<file path="config.mk">
export PLATFORM = ihp-sg13g2
export DESIGN_NAME = cmd_receptor_stp
export DESIGN_NICKNAME = d
export VERILOG_FILES = /design/src/rtl/sd_cmd_pkg.sv /design/src/rtl/sd_crc7.sv /design/src/rtl/cmd_receptor_stp.sv
export SDC_FILE = /design/constraint.sdc
export NUM_CORES = 1
export LEC_CHECK = 0
export BUFFER_PORTS_ARGS = -buffer_cell sg13g2_buf_2
export CORE_MARGIN = 20
export CORE_UTILIZATION = 57
export CTS_CLUSTER_SIZE = 8
export DETAILED_ROUTE_END_ITERATION = 10
export PLACE_DENSITY_LB_ADDON = 0.25
export SYNTH_ARGS = -nofsm -noshare
export SYNTH_HDL_FRONTEND = slang
export SYNTH_SLANG_ARGS = --single-unit
</file>
<file path="constraint.sdc">
create_clock -name sd_clock -period 1.3 [get_ports sd_clock]
set_input_delay 0.195 -clock sd_clock [delete_from_list [all_inputs] [get_ports sd_clock]]
set_output_delay 0.195 -clock sd_clock [all_outputs]
set_load 0.01 [all_outputs]
</file>
<file path="src/rtl/sd_cmd_pkg.sv">
// Shared definitions for the SD CMD-line serial receiver and transmitter:
// one-hot state encoding, CRC7 polynomial, frame delimiter bits and a
// single-step CRC7 helper.
package sd_cmd_pkg;

    // One-hot receiver states (6 bits, one per state)
    typedef enum logic [5:0] {
        ST_IDLE  = 6'b000001,
        ST_HUNT  = 6'b000010,
        ST_SHIFT = 6'b000100,
        ST_CRC   = 6'b001000,
        ST_STOP  = 6'b010000,
        ST_DONE  = 6'b100000
    } stp_state_t;

    // x^7 + x^3 + 1, with the x^7 term implicit
    localparam logic [6:0] CRC7_POLY = 7'h09;
    localparam logic       START_BIT = 1'b0;
    localparam logic       END_BIT   = 1'b1;
    localparam int         CRC_BITS  = 7;

    // Advance a CRC7 register by one serial bit, MSB first
    function automatic logic [6:0] crc7_step(input logic [6:0] crc, input logic din);
        logic fb;
        fb = din ^ crc[6];
        return {crc[5:0], 1'b0} ^ (fb ? CRC7_POLY : 7'h00);
    endfunction

endpackage

</file>
<file path="src/rtl/sd_crc7.sv">
// Serial CRC7 generator (x^7 + x^3 + 1, init 0), one bit per enabled cycle.
// clr has priority over en so a frame can be restarted in the same cycle.
module sd_crc7
    import sd_cmd_pkg::*;
(
    input  logic       sd_clock,
    input  logic       reset,
    input  logic       clr,
    input  logic       en,
    input  logic       din,
    output logic [6:0] crc
);

    logic [6:0] crc_reg;

    // CRC register: async clear, sync clear, then serial update
    always_ff @(posedge sd_clock or negedge reset) begin
        if (!reset) begin
            crc_reg <= '0;
        end else if (clr) begin
            crc_reg <= '0;
        end else if (en) begin
            crc_reg <= crc7_step(crc_reg, din);
        end
    end

    assign crc = crc_reg;

endmodule

</file>
<file path="src/rtl/cmd_receptor_stp.sv">
// Serial-to-parallel receiver for SD CMD-line responses.
// Hunts for the start bit, shifts in DATA_W payload bits MSB first,
// optionally captures and checks a trailing CRC7, samples the end bit and
// then holds the result with reception_complete until the controller clears
// it with reset_wrapper. Timeouts are handled by the controller.
module cmd_receptor_stp
    import sd_cmd_pkg::*;
#(
    parameter int DATA_W = 15,
    parameter int CRC_EN = 0
) (
    input  logic              sd_clock,
    input  logic              reset,
    input  logic              reset_wrapper,
    input  logic              enable_stp_wrapper,
    input  logic              cmd_in,
    output logic [DATA_W-1:0] pad_response,
    output logic              reception_complete,
    output logic              framing_error,
    output logic              crc_error
);

    // The counter is shared by payload and CRC phases, so it must reach 6 too
    localparam int CNT_W = ($clog2(DATA_W) < 3) ? 3 : $clog2(DATA_W);
    localparam logic [CNT_W-1:0] CNT_LAST_DATA = CNT_W'(DATA_W - 1);
    localparam logic [CNT_W-1:0] CNT_LAST_CRC  = CNT_W'(CRC_BITS - 1);

    stp_state_t        state_reg;
    stp_state_t        state_next;
    logic [CNT_W-1:0]  cnt_reg;
    logic [DATA_W-1:0] shreg_reg;
    logic [6:0]        rx_crc_reg;
    logic [DATA_W-1:0] pad_response_reg;
    logic              complete_reg;
    logic              framing_error_reg;
    logic              crc_error_reg;

    logic              crc_clr;
    logic              crc_en;
    logic [6:0]        calc_crc;

    // Running CRC over start bit + payload
    sd_crc7 u_crc7 (
        .sd_clock (sd_clock),
        .reset    (reset),
        .clr      (crc_clr),
        .en       (crc_en),
        .din      (cmd_in),
        .crc      (calc_crc)
    );

    // State register
    always_ff @(posedge sd_clock or negedge reset) begin
        if (!reset) begin
            state_reg <= ST_IDLE;
        end else begin
            state_reg <= state_next;
        end
    end

    // Next-state and CRC control; a controller clear overrides everything,
    // and losing enable mid-frame abandons the frame (DONE is sticky)
    always_comb begin
        state_next = state_reg;
        crc_clr    = 1'b0;
        crc_en     = 1'b0;
        if (reset_wrapper) begin
            state_next = ST_IDLE;
            crc_clr    = 1'b1;
        end else begin
            case (state_reg)
                ST_IDLE: begin
                    crc_clr = 1'b1;
                    if (enable_stp_wrapper) begin
                        state_next = ST_HUNT;
                    end
                end
                ST_HUNT: begin
                    if (!enable_stp_wrapper) begin
                        state_next = ST_IDLE;
                    end else if (cmd_in == START_BIT) begin
                        // Start bit seeds the CRC
                        crc_en     = 1'b1;
                        state_next = ST_SHIFT;
                    end
                end
                ST_SHIFT: begin
                    if (!enable_stp_wrapper) begin
                        state_next = ST_IDLE;
                    end else begin
                        crc_en = 1'b1;
                        if (cnt_reg == CNT_LAST_DATA) begin
                            state_next = (CRC_EN != 0) ? ST_CRC : ST_STOP;
                        end
                    end
                end
                ST_CRC: begin
                    if (!enable_stp_wrapper) begin
                        state_next = ST_IDLE;
                    end else if (cnt_reg == CNT_LAST_CRC) begin
                        state_next = ST_STOP;
                    end
                end
                ST_STOP: begin
                    state_next = enable_stp_wrapper ? ST_DONE : ST_IDLE;
                end
                ST_DONE: begin
                    state_next = ST_DONE;
                end
                default: begin
                    state_next = ST_IDLE;
                end
            endcase
        end
    end

    // Datapath: bit counter, shift registers and result/flag registers
    always_ff @(posedge sd_clock or negedge reset) begin
        if (!reset) begin
            cnt_reg           <= '0;
            shreg_reg         <= '0;
            rx_crc_reg        <= '0;
            pad_response_reg  <= '0;
            complete_reg      <= 1'b0;
            framing_error_reg <= 1'b0;
            crc_error_reg     <= 1'b0;
        end else if (reset_wrapper) begin
            cnt_reg           <= '0;
            shreg_reg         <= '0;
            rx_crc_reg        <= '0;
            pad_response_reg  <= '0;
            complete_reg      <= 1'b0;
            framing_error_reg <= 1'b0;
            crc_error_reg     <= 1'b0;
        end else begin
            case (state_reg)
                ST_IDLE: begin
                    // Discard any partially received frame
                    cnt_reg    <= '0;
                    shreg_reg  <= '0;
                    rx_crc_reg <= '0;
                end
                ST_HUNT: begin
                    cnt_reg <= '0;
                end
                ST_SHIFT: begin
                    if (enable_stp_wrapper) begin
                        shreg_reg <= {shreg_reg[DATA_W-2:0], cmd_in};
                        cnt_reg   <= (cnt_reg == CNT_LAST_DATA) ? '0 : cnt_reg + 1'b1;
                    end
                end
                ST_CRC: begin
                    if (enable_stp_wrapper) begin
                        rx_crc_reg <= {rx_crc_reg[5:0], cmd_in};
                        cnt_reg    <= cnt_reg + 1'b1;
                    end
                end
                ST_STOP: begin
                    // Results are published only when the frame is kept
                    if (enable_stp_wrapper) begin
                        pad_response_reg  <= shreg_reg;
                        framing_error_reg <= (cmd_in != END_BIT);
                        crc_error_reg     <= (CRC_EN != 0) && (rx_crc_reg != calc_crc);
                    end
                end
                ST_DONE: begin
                    complete_reg <= 1'b1;
                end
                default: begin
                    cnt_reg <= '0;
                end
            endcase
        end
    end

    assign pad_response       = pad_response_reg;
    assign reception_complete = complete_reg;
    assign framing_error      = framing_error_reg;
    assign crc_error          = crc_error_reg;

endmodule
</file>
---- Word level (Yosys, flattened, before mapping) ----
Cells that the tools add are included.
storage, ports and cells
  logic and storage cells ................. 62
  memory bits (writable) .................. 0
  input bits .............................. 5
  memories kept ........................... 0
  flip-flop bits (word level) ............. 43
  memory bits (read-only) ................. 0
  output and inout port bits .............. 18
  bits in latches ......................... 0
operators by class
  multiply operators ...................... 0
  div/mod/pow operators ................... 0
  bitwise gates (word level) .............. 1
  shift operators ......................... 0
  mux-type cells .......................... 29
  reductions and logical operators ........ 9
  equal/unequal tests ..................... 15
  $add $sub $neg .......................... 1
  magnitude comparators ................... 0
operators with widths
  cell                 count
  $mux 15              5
  $mux 6               9
  $pmux 6 s6           1
  $pmux 15 s2          1
  $mux 4               4
  $ne 4x4->1 const B   3
  $pmux 4 s3           1
  $ne 3x3->1 const B   3
  $mux 1               8
  $eq 6x1->1 const B   1
  $eq 6x2->1 const B   1
  $eq 6x3->1 const B   1
  $eq 6x4->1 const B   1
  $eq 6x5->1 const B   1
  $eq 6x6->1 const B   1
  $reduce_bool 2->1    3
  $add 4x1->4 const B  1
  $eq 4x3->1 const B   1
  $eq 4x4->1 const B   1
  $reduce_and 2->1     2
  $reduce_and 4->1     1
  $reduce_and 3->1     1
  $reduce_bool 3->1    1
  $ne 2x1->1 const B   1
  other kinds (2)      2

---- Depth between registers and ports, before layout ----
Gate-level depths: netlist of the first run.
  depth after elaboration ................. 5
  depth in mapped cells ................... 7

---- Worst setup path before layout of the first run ----
OpenSTA, ideal clock, no wires.
  path type ............................... register -> register
  from .................................... register state_reg[1]
  to ...................................... register pad_response_reg[10] (netlist: pad_response[10])
  setup time .............................. 0.128 ns
  slack ................................... 0.246 ns
  buffers on the path ..................... 2
  cell stages (with the launch flop) ...... 7
  data arrival time ....................... 0.926 ns
  cell sequence ........................... dfrbpq_1 buf_8 or2_2 nor4_2 buf_8 nand2_1 o21ai_1
between the ends
  longest elaborated chain between the ends .. 3
RTL lines
  item                                line                     source
  from (decl)                         cmd_receptor_stp.sv:28   stp_state_t state_reg;
  from (signal assigned)              cmd_receptor_stp.sv:57   state_reg <= state_next;
  $eq 6x5->1                          cmd_receptor_stp.sv:136  case (state_reg)
  $reduce_bool 2->1 (no source line)  n/a
  $reduce_and 2->1 (no source line)   n/a
  to (signal assigned)                cmd_receptor_stp.sv:161  pad_response_reg <= shreg_reg;
  to (decl)                           cmd_receptor_stp.sv:33   logic [DATA_W-1:0] pad_response_reg;
No other way between the ends.
A chain may end at the register's enable or synchronous reset.

---- Worst setup path in the final report of the first run ----
  from .................................... register state_reg[5]
  to ...................................... register shreg_reg[2]
between the ends
  longest elaborated chain between the ends .. 3
  elaborated cells on any way between the ends .. 7
  those cells by class .................... eq/ne (3); mux (2); reduce/logical (2)
RTL lines
  item                                         line                     source
  $eq 6x3->1 or $eq 6x1->1 (tied branches)     cmd_receptor_stp.sv:136
  $pmux 15 s2 (tied with other cells)          cmd_receptor_stp.sv:136
  $mux 15 or $reduce_and 2->1 (tied branches)  n/a
  to (signal assigned)                         cmd_receptor_stp.sv:148  shreg_reg <= {shreg_reg[DATA_W-2:0], cmd_in};
  to (decl)                                    cmd_receptor_stp.sv:31   logic [DATA_W-1:0] shreg_reg;
Parallel ways exist; a longest one is shown, timed or not.

==> results of run 1 <==
layout by cell type, fill, tap and decap left out:
master    instances
a21o_1            1
a21oi_1           6
a221oi_1          1
and2_1            2
and3_1            2
and4_1            1
buf_1            25
buf_2            23
buf_4             9
dfrbpq_1         41
inv_1            32
mux2_1            1
nand2_1          33
nand2b_1          2
nand2b_2          1
nand3_1           3
nand3b_1         16
nand4_1           5
nor2_1            7
nor2b_1           1
nor3_1            3
nor3_2            2
nor4_1            4
nor4_2            1
o21ai_1          40
or2_2             1
tielo             1
xnor2_1           1
worst max-delay path by stage:
stage	cells past startpoint	slack [ns]	to
floorplan	6	0.25	pad_response[10]
global placement	6	0.18	cnt_reg[1]
detailed placement	7	0.12	shreg_reg[2]
CTS	7	0.08	shreg_reg[2]
global route	5	0.02	shreg_reg[9]
finish	7	0.14	shreg_reg[2]
cell families after synthesis:
logic type / after synthesis / synth area share
simple gates: 84 / 0.2246
flops: 41 / 0.5614
other cells: 1 / 0.002028
buf+inv: 39 / 0.07860
mux: 1 / 0.005071
compound gates: 48 / 0.1242
xor+xnor: 1 / 0.004057
routing by layer:
metal	global-route usage	wire (µm)
Metal2	0.1667	3160
Metal5	0	0
Metal3	0.09779	2748
Metal4	0.001361	226
final cells by class:
type | instances | area (µm²) | area share
clock inverters | 7 | 38.10 | 0.009528
clock buffers | 9 | 130.6 | 0.03267
inverters | 25 | 136.1 | 0.03403
multi-input cells | 134 | 1288 | 0.3221
repair buffers | 48 | 390.1 | 0.09755
tie cells | 1 | 7.258 | 0.001815
flip-flops and latches | 41 | 2009 | 0.5023
cell usage after synthesis, types with 3 or more instances:
cell type	instances	area, µm²
nor3_1	4	36.29
o21ai_1	40	362.9
dfrbpq_1	41	2009
buf_2	6	54.43
nand3_1	3	27.22
nand3b_1	16	203.2
nor4_1	4	43.55
nor2_1	7	50.80
nand4_1	5	54.43
nand2_1	33	239.5
a21oi_1	6	54.43
inv_1	25	136.1
buf_1	6	43.55
per-stage QoR:
step                      std cells  power (mW)
after floorplan                 215       1.785
after global placement          249       1.821
after detailed placement        249       1.824
after CTS                       265       2.380
after global routing            265       2.436
final                           265       2.364
repair_timing:
| item | in CTS | in global routing |
|---|---|---|
| gates resized for setup | 0 | 1 |
| hold buffers | 0 | 0 |
| setup buffers | 0 | 0 |
| endpoints found under the setup margin | 0 | 1 |
power by group through the flow:
| stage | combinational [mW] | sequential, mW | clock [mW] |
|---|---|---|---|
| floorplan | 0.0549 | 1.73 | 0 |
| global placement | 0.0909 | 1.73 | 0 |
| detailed placement | 0.0942 | 1.73 | 0 |
| CTS | 0.0954 | 1.71 | 0.578 |
| global route | 0.106 | 1.71 | 0.624 |
| finish | 0.0965 | 1.71 | 0.559 |
worst reg2reg max path, stage delays in order, from the launching register on:
cell and delay, ns:
dfrbpq_1 0.19, buf_1 0.13, nor3_2 0.13, o21ai_1 0.09, buf_1 0.11, buf_1 0.14
buf_1 0.11, o21ai_1 0.12
==> results.ini, run 1 <==
[timing]
rsz0062_at_grt=false
hold_viol_final=0
final.min_clock_period_ns=1.163
min_period_over_period=0.8944
whs_ns=0.1321
drv_fanout=0
fmax_mhz=860.0
tns_ns=0
worstMarginPinSlew_ns=0.2333
relSlewSlack=0.9070
drv_slew=0
skew_ns=0.006298
setup_slack_ns=0.1372
setup_viol=0

[drt]
drtAntennaViolNets=0
routed-via-count=1648
drt-total-wl_um=6135
post_drt_wl_per_cell_um=23.15
drc_errors=0
drt_iter0_drc=95
dr.pass1.iters=4
viasPerCell=6.219

[placed_design]
pre_cts_slack_ns=0.1233
gp_congestion=0.4942
placed_cell_area_um2=3823
portBuffers=21
dp_hpwl_um=4593

[die]
initial_core_util=0.6012
num_rows=20
design.core.area_um2=5951
ioPinCount=23
dieArea_um2=14220
die_w_um=119.2
die_y_um=119.2
tap_cells=0

[job]
maxCapViolations=0

[final_layout]
synthToLayoutAreaGrowth_pct=11.76
nets=265
drive_gt1_frac=0.1396
final_area_um2=3999
diodes=0
fillers=300
fin_util=0.6720

[setup_path]
start_kind=register
worstReg2RegEnd=shreg_reg[2]
slowest_delay_ns=0.19
r2r_start=state_reg[5]
cp-startpoint=state_reg[5]
crit_path_frequent_cell=buf_1
reg2reg_slack_ns=0.14
crit_fanout=8
endpoint_kind=register
crit_family=buffers and inverters
path_class=reg -> reg
crit_chain=buf_1, nor3_2, o21ai_1, buf_1, buf_1, buf_1, o21ai_1
cpMaxStageDelayCell=dfrbpq_1
r2r_cells=7
crit_required_ns=1.38
cp_num_buf_inv=4
cp.arrival_ns=1.24

[grt]
grt_max_degree=9
grt_pass1_wl_um=10060
grt_pass1_vias=1649
overflow=0
track_usage=0.06417
antenna_found_initial=0

[synthesis]
ys_ff_latch=41
seq_area_frac_synth=0.5614
syn_nets=220
synth_cell_types=28
syn_avg_cell_area_um2=16.64
synth_area_um2=3578
synth_warnings=1
synth-main-ff-cell=dfrbpq_1
syn_inst=215

[clock_tree]
clock_sinks=41
clk_pin_slew_worst_paths_ns=0.04
cts_made_buffers=9
htreeDepth=3
clock_latency_ns=0.22
cts_tree=built
cts_max_path_buffers=2
clock-root-buffer=buf_4

[power_and_ir_drop]
power_density_nw_per_um2=591.0
p_seq_frac=0.723
swShare=0.1508
p_switching_uw=356.5
leakage_nw=139.6
power_frac_comb=0.041
ir_worst_vdd_mv=4.215
power.internal_mw=2.007
pwr-share-clk=0.236

[worst_hold_path]
hold-path-endpoint=reception_complete
whs_path_depth=2
min_from=reset_wrapper
min_path_type=in -> reg

[status]
outcome=completed

Note: power is estimated with default switching activity, not from simulation.
==> run 2, diff against run 1 <==
PLACE_DENSITY_LB_ADDON = 0.2   (was 0.25)
SLEW_MARGIN = 10   (was unset)
==> results.ini, run 2 (synthesis gave the netlist of run 1 again) <==
[power_and_ir_drop]
power_density_nw_per_um2=589.0  ; -0.34%
ir_worst_vdd_mv=7.608  ; +80%
leakage_nw=138.6  ; -0.69%

[timing]
min_period_over_period=0.9075  ; +0.01309
setup_viol=0  ; unchanged
skew_ns=0.006777  ; +0.0004790 ns
drv_fanout=0  ; unchanged
hold_viol_final=0  ; unchanged
final.min_clock_period_ns=1.180  ; +0.01702 ns
tns_ns=0  ; unchanged
relSlewSlack=0.8491  ; -0.05791
drv_slew=0  ; unchanged
worstMarginPinSlew_ns=0.3785  ; +0.1452 ns
rsz0062_at_grt=false
fmax_mhz=847.6  ; -1.4%

[clock_tree]
clock_latency_ns=0.23  ; about the same
cts_tree=built
cts.repair.resized=0  ; unchanged
clk_pin_slew_worst_paths_ns=0.05  ; about the same
cts_made_buffers=9  ; unchanged
cts_setup_buffers=0  ; unchanged
holdBufCountCts=0  ; unchanged
htreeDepth=3  ; unchanged
clock_sinks=41  ; unchanged
cts_max_path_buffers=2  ; unchanged
clock-root-buffer=buf_4

[job]
maxCapViolations=0  ; unchanged

[drt]
drt_iter0_drc=76  ; -20%
dr.pass1.iters=4  ; unchanged
drtAntennaViolNets=0  ; unchanged
viasPerCell=6.019  ; -3.2%
drc_errors=0  ; unchanged
drt-total-wl_um=6096  ; -0.64%
routed-via-count=1595  ; -3.2%
post_drt_wl_per_cell_um=23.00  ; -0.64%

[placed_design]
portBuffers=21  ; unchanged
dp_hpwl_um=4579  ; -0.32%
gp_congestion=0.4841  ; -2.0%
placed_cell_area_um2=3854  ; +0.81%

[status]
outcome=completed

[setup_path]
crit_family=compound AO/OA/AOI/OAI gates
path_class=reg -> reg
cpMaxStageDelayCell=a21o_1
start_kind=register
crit_required_ns=1.41  ; +0.03 ns
slowest_delay_ns=0.28  ; +0.09 ns
crit_chain=or2_2, nor2_1, a21o_1, buf_1, o21ai_1
endpoint_kind=register
crit_fanout=8  ; unchanged
cp_num_buf_inv=1  ; -3
cp.arrival_ns=1.29  ; +0.05 ns

[final_layout]
diodes=0  ; unchanged
nets=265  ; unchanged
mostFrequentLayoutCell=dfrbpq_1
final_cell_mix=dfrbpq_1 (41), o21ai_1 (40), nand2_1 (33), inv_1 (32), buf_1 (24)
multiInputGateArea_um2=1281  ; -0.56%
register_area_um2=2009  ; unchanged
drive_gt1_frac=0.1396  ; unchanged
fillers=296  ; -1.3%
synthToLayoutAreaGrowth_pct=12.42
final_area_um2=4023  ; +0.59%

[grt]
antenna_found_initial=0  ; unchanged
overflow=0  ; unchanged
grt_pass1_vias=1607  ; -2.5%
grt_pass1_wl_um=9691  ; -3.6%
grt_max_degree=9  ; unchanged
track_usage=0.06279  ; -0.001387

[die]
ioPinCount=23  ; unchanged
design.core.area_um2=5951  ; unchanged
num_rows=20  ; unchanged
die_w_um=119.2  ; unchanged
tap_cells=0  ; unchanged
die_y_um=119.2  ; unchanged
dieArea_um2=14220  ; unchanged
initial_core_util=0.6012  ; unchanged

[worst_hold_path]
min_path_type=in -> reg

## run 2: metrics by stage
| stage | setup WS, ns | std cells | utilization | hold WS [ns] | power [mW] |
|---|---|---|---|---|---|
| 3_5_place_dp | 0.1379 | 249 | 0.6476 | 0.2783 | 1.832 |
| 5_1_grt | 0.02615 | 265 | 0.6759 | 0.1075 | 2.443 |
| 3_3_place_gp | 0.1631 | 249 | 0.6476 | 0.2738 | 1.828 |
| 2_1_floorplan | 0.2464 | 215 | - | 0.2627 | 1.785 |
| 4_1_cts | 0.1315 | 265 | 0.6759 | 0.1190 | 2.386 |
| 6_report | 0.1202 | 265 | 0.6759 | 0.1246 | 2.369 |
## run 2: cell type report
class	instances	share of cell area
inverters	25	0.03383
clock inverters	7	0.009472
flip-flops and latches	41	0.4993
repair buffers	48	0.1046
multi-input cells	134	0.3184
clock buffers	9	0.03248
tie cells	1	0.001804
## run 2: power breakdown
group / internal [mW] / switching, mW
clock network: 0.270 / 0.288
logic: 0.0378 / 0.0653
registers: 1.70 / 0.00347
## run 2: path summary, 6_finish.rpt
check / slack (ns) / depth (start not counted) / endpoint / from
hold / removal: 0.12 / 2 / reception_complete / reset_wrapper
setup / recovery: 0.12 / 5 / pad_response[1] / state_reg[5]
min in group asynchronous: 0.20 / 1 / shreg_reg[11] / reset
max in group asynchronous: 0.79 / 2 / shreg_reg[6] / reset
setup reg to reg: 0.12 / 5 / pad_response[1] / state_reg[5]
hold reg to reg: 0.29 / 2 / reception_complete / reception_complete
## run 2: routing by layer
layer	global-route usage	wire (µm)	share of wire
Metal5	0	0	0
Metal4	0	128	0.021
Metal3	0.09804	2625	0.43
Metal2	0.1613	3342	0.55
## run 2: worst reg2reg max path, stage by stage, from the launching register on
cell	delay, ns
dfrbpq_1	0.25
or2_2	0.19
nor2_1	0.12
a21o_1	0.28
buf_1	0.14
o21ai_1	0.07
==> run 3, diff against run 2 <==
PLACE_DENSITY = 0.9   (was unset)
PLACE_DENSITY_LB_ADDON = unset   (was 0.2)
==> results.ini, run 3 (synthesis gave the netlist of run 1 again) <==
[timing]
fmax_mhz=859.2  ; +1.4%
min_period_over_period=0.8953  ; -0.01226
rsz0062_at_grt=false
setup_viol=0  ; unchanged
relSlewSlack=0.9160  ; +0.06692
whs_ns=0.1390  ; +0.01434 ns
tns_ns=0  ; unchanged
drv_fanout=0  ; unchanged
drv_slew=0  ; unchanged
skew_ns=0.003044  ; -0.003733 ns
final.min_clock_period_ns=1.164  ; -0.01594 ns
worstMarginPinSlew_ns=0.2107  ; -0.1678 ns
hold_viol_final=0  ; unchanged

[die]
initial_core_util=0.6012  ; unchanged
num_rows=20  ; unchanged
die_y_um=119.2  ; unchanged
die_w_um=119.2  ; unchanged
tap_cells=0  ; unchanged
ioPinCount=23  ; unchanged
design.core.area_um2=5951  ; unchanged
dieArea_um2=14220  ; unchanged

[placed_design]
dp_hpwl_um=4304  ; -6.0%
portBuffers=21  ; unchanged
gp_congestion=0.4708  ; -2.7%
placed_cell_area_um2=3848  ; -0.14%

[power_and_ir_drop]
ir_worst_vdd_mv=2.600  ; -66%
power_density_nw_per_um2=584.6  ; -0.75%
leakage_nw=137.6  ; -0.78%
p_total_mw=2.358  ; -0.48%

[setup_path]
r2r_cells=7  ; +2
endpoint_kind=register
crit_fanout=7  ; -1
start_kind=register
path_class=reg -> reg
crit_required_ns=1.40  ; about the same
cp.arrival_ns=1.26  ; -0.03 ns

[clock_tree]
clock_latency_ns=0.23  ; about the same
cts_setup_buffers=0  ; unchanged
clock-root-buffer=buf_4
clk_pin_slew_worst_paths_ns=0.04  ; about the same
cts_max_path_buffers=2  ; unchanged
htreeDepth=3  ; unchanged
holdBufCountCts=0  ; unchanged
cts.repair.resized=0  ; unchanged
clock_sinks=41  ; unchanged
cts_made_buffers=9  ; unchanged
cts_tree=built

[grt]
grt_pass1_vias=1533  ; -4.6%
grt_max_degree=9  ; unchanged
grt_pass1_wl_um=9158  ; -5.5%
antenna_found_initial=0  ; unchanged
track_usage=0.06016  ; -0.002628
overflow=0  ; unchanged

[drt]
drc_errors=0  ; unchanged
routed-via-count=1562  ; -2.1%
dr.pass1.iters=4  ; unchanged
drtAntennaViolNets=0  ; unchanged
drt-total-wl_um=5702  ; -6.5%
viasPerCell=5.828  ; -3.2%
post_drt_wl_per_cell_um=21.28  ; -7.5%
drt_iter0_drc=73  ; -3.9%

[final_layout]
fillers=298  ; +0.68%
diodes=0  ; unchanged
drive_gt1_frac=0.1567  ; +0.01709
mostFrequentLayoutCell=dfrbpq_1
nets=268  ; +1.1%
synthToLayoutAreaGrowth_pct=12.73
final_area_um2=4033  ; +0.27%
final_cell_mix=dfrbpq_1 (41), o21ai_1 (40), nand2_1 (33), inv_1 (32), buf_2 (28)

[worst_hold_path]
min_path_type=in -> reg
whs_path_depth=2  ; unchanged

[status]
outcome=completed

[job]
maxCapViolations=0  ; unchanged

run 3: per-layer routing:
metal | global-route usage | vias up | wire length (µm)
Metal1 | - | 851 | -
Metal2 | 0.1616 | 665 | 3172
Metal3 | 0.08738 | 46 | 2348
Metal4 | 0.001701 | 0 | 180
Metal5 | 0 | - | 0
run 3: power breakdown:
group          internal, mW  switching, mW
Clock                 0.270          0.281
Combinational        0.0349         0.0633
Sequential             1.71        0.00324
run 3: final timing paths:
check	startpoint	end	slack, ns
worst max-delay path	state_reg[0]	pad_response[5]	0.14
worst min-delay path	reset_wrapper	reception_complete	0.14
worst max register to register	state_reg[0]	pad_response[5]	0.14
worst min register to register	shreg_reg[14]	pad_response[14]	0.29
max in group asynchronous	reset	pad_response[14]	0.73
min in group asynchronous	reset	shreg_reg[7]	0.29
run 3: layout make-up:
class                   instances  area (µm²)  area share
flip-flops and latches         41        2009      0.4980
multi-input cells             134        1292      0.3203
repair buffers                 51       420.9      0.1044
inverters                      25       136.1     0.03374
clock buffers                   9       130.6     0.03239
clock inverters                 7       38.10    0.009447
tie cells                       1       7.258    0.001799
run 3: worst max-delay path, stage by stage (launching register included):
cell and delay, ns:
dfrbpq_1 0.23, buf_1 0.12, nand2b_2 0.14, nor4_2 0.14, buf_2 0.15, buf_1 0.14, nand2_1 0.08, o21ai_1 0.04
run 3: metrics by stage:
step	instances	utilization	setup slack (ns)
4_1_cts	268	0.6750	0.08470
3_3_place_gp	252	0.6466	0.1699
3_5_place_dp	252	0.6466	0.1063
2_1_floorplan	215	-	0.2464
6_report	268	0.6777	0.1362
5_1_grt	268	0.6777	0.01152
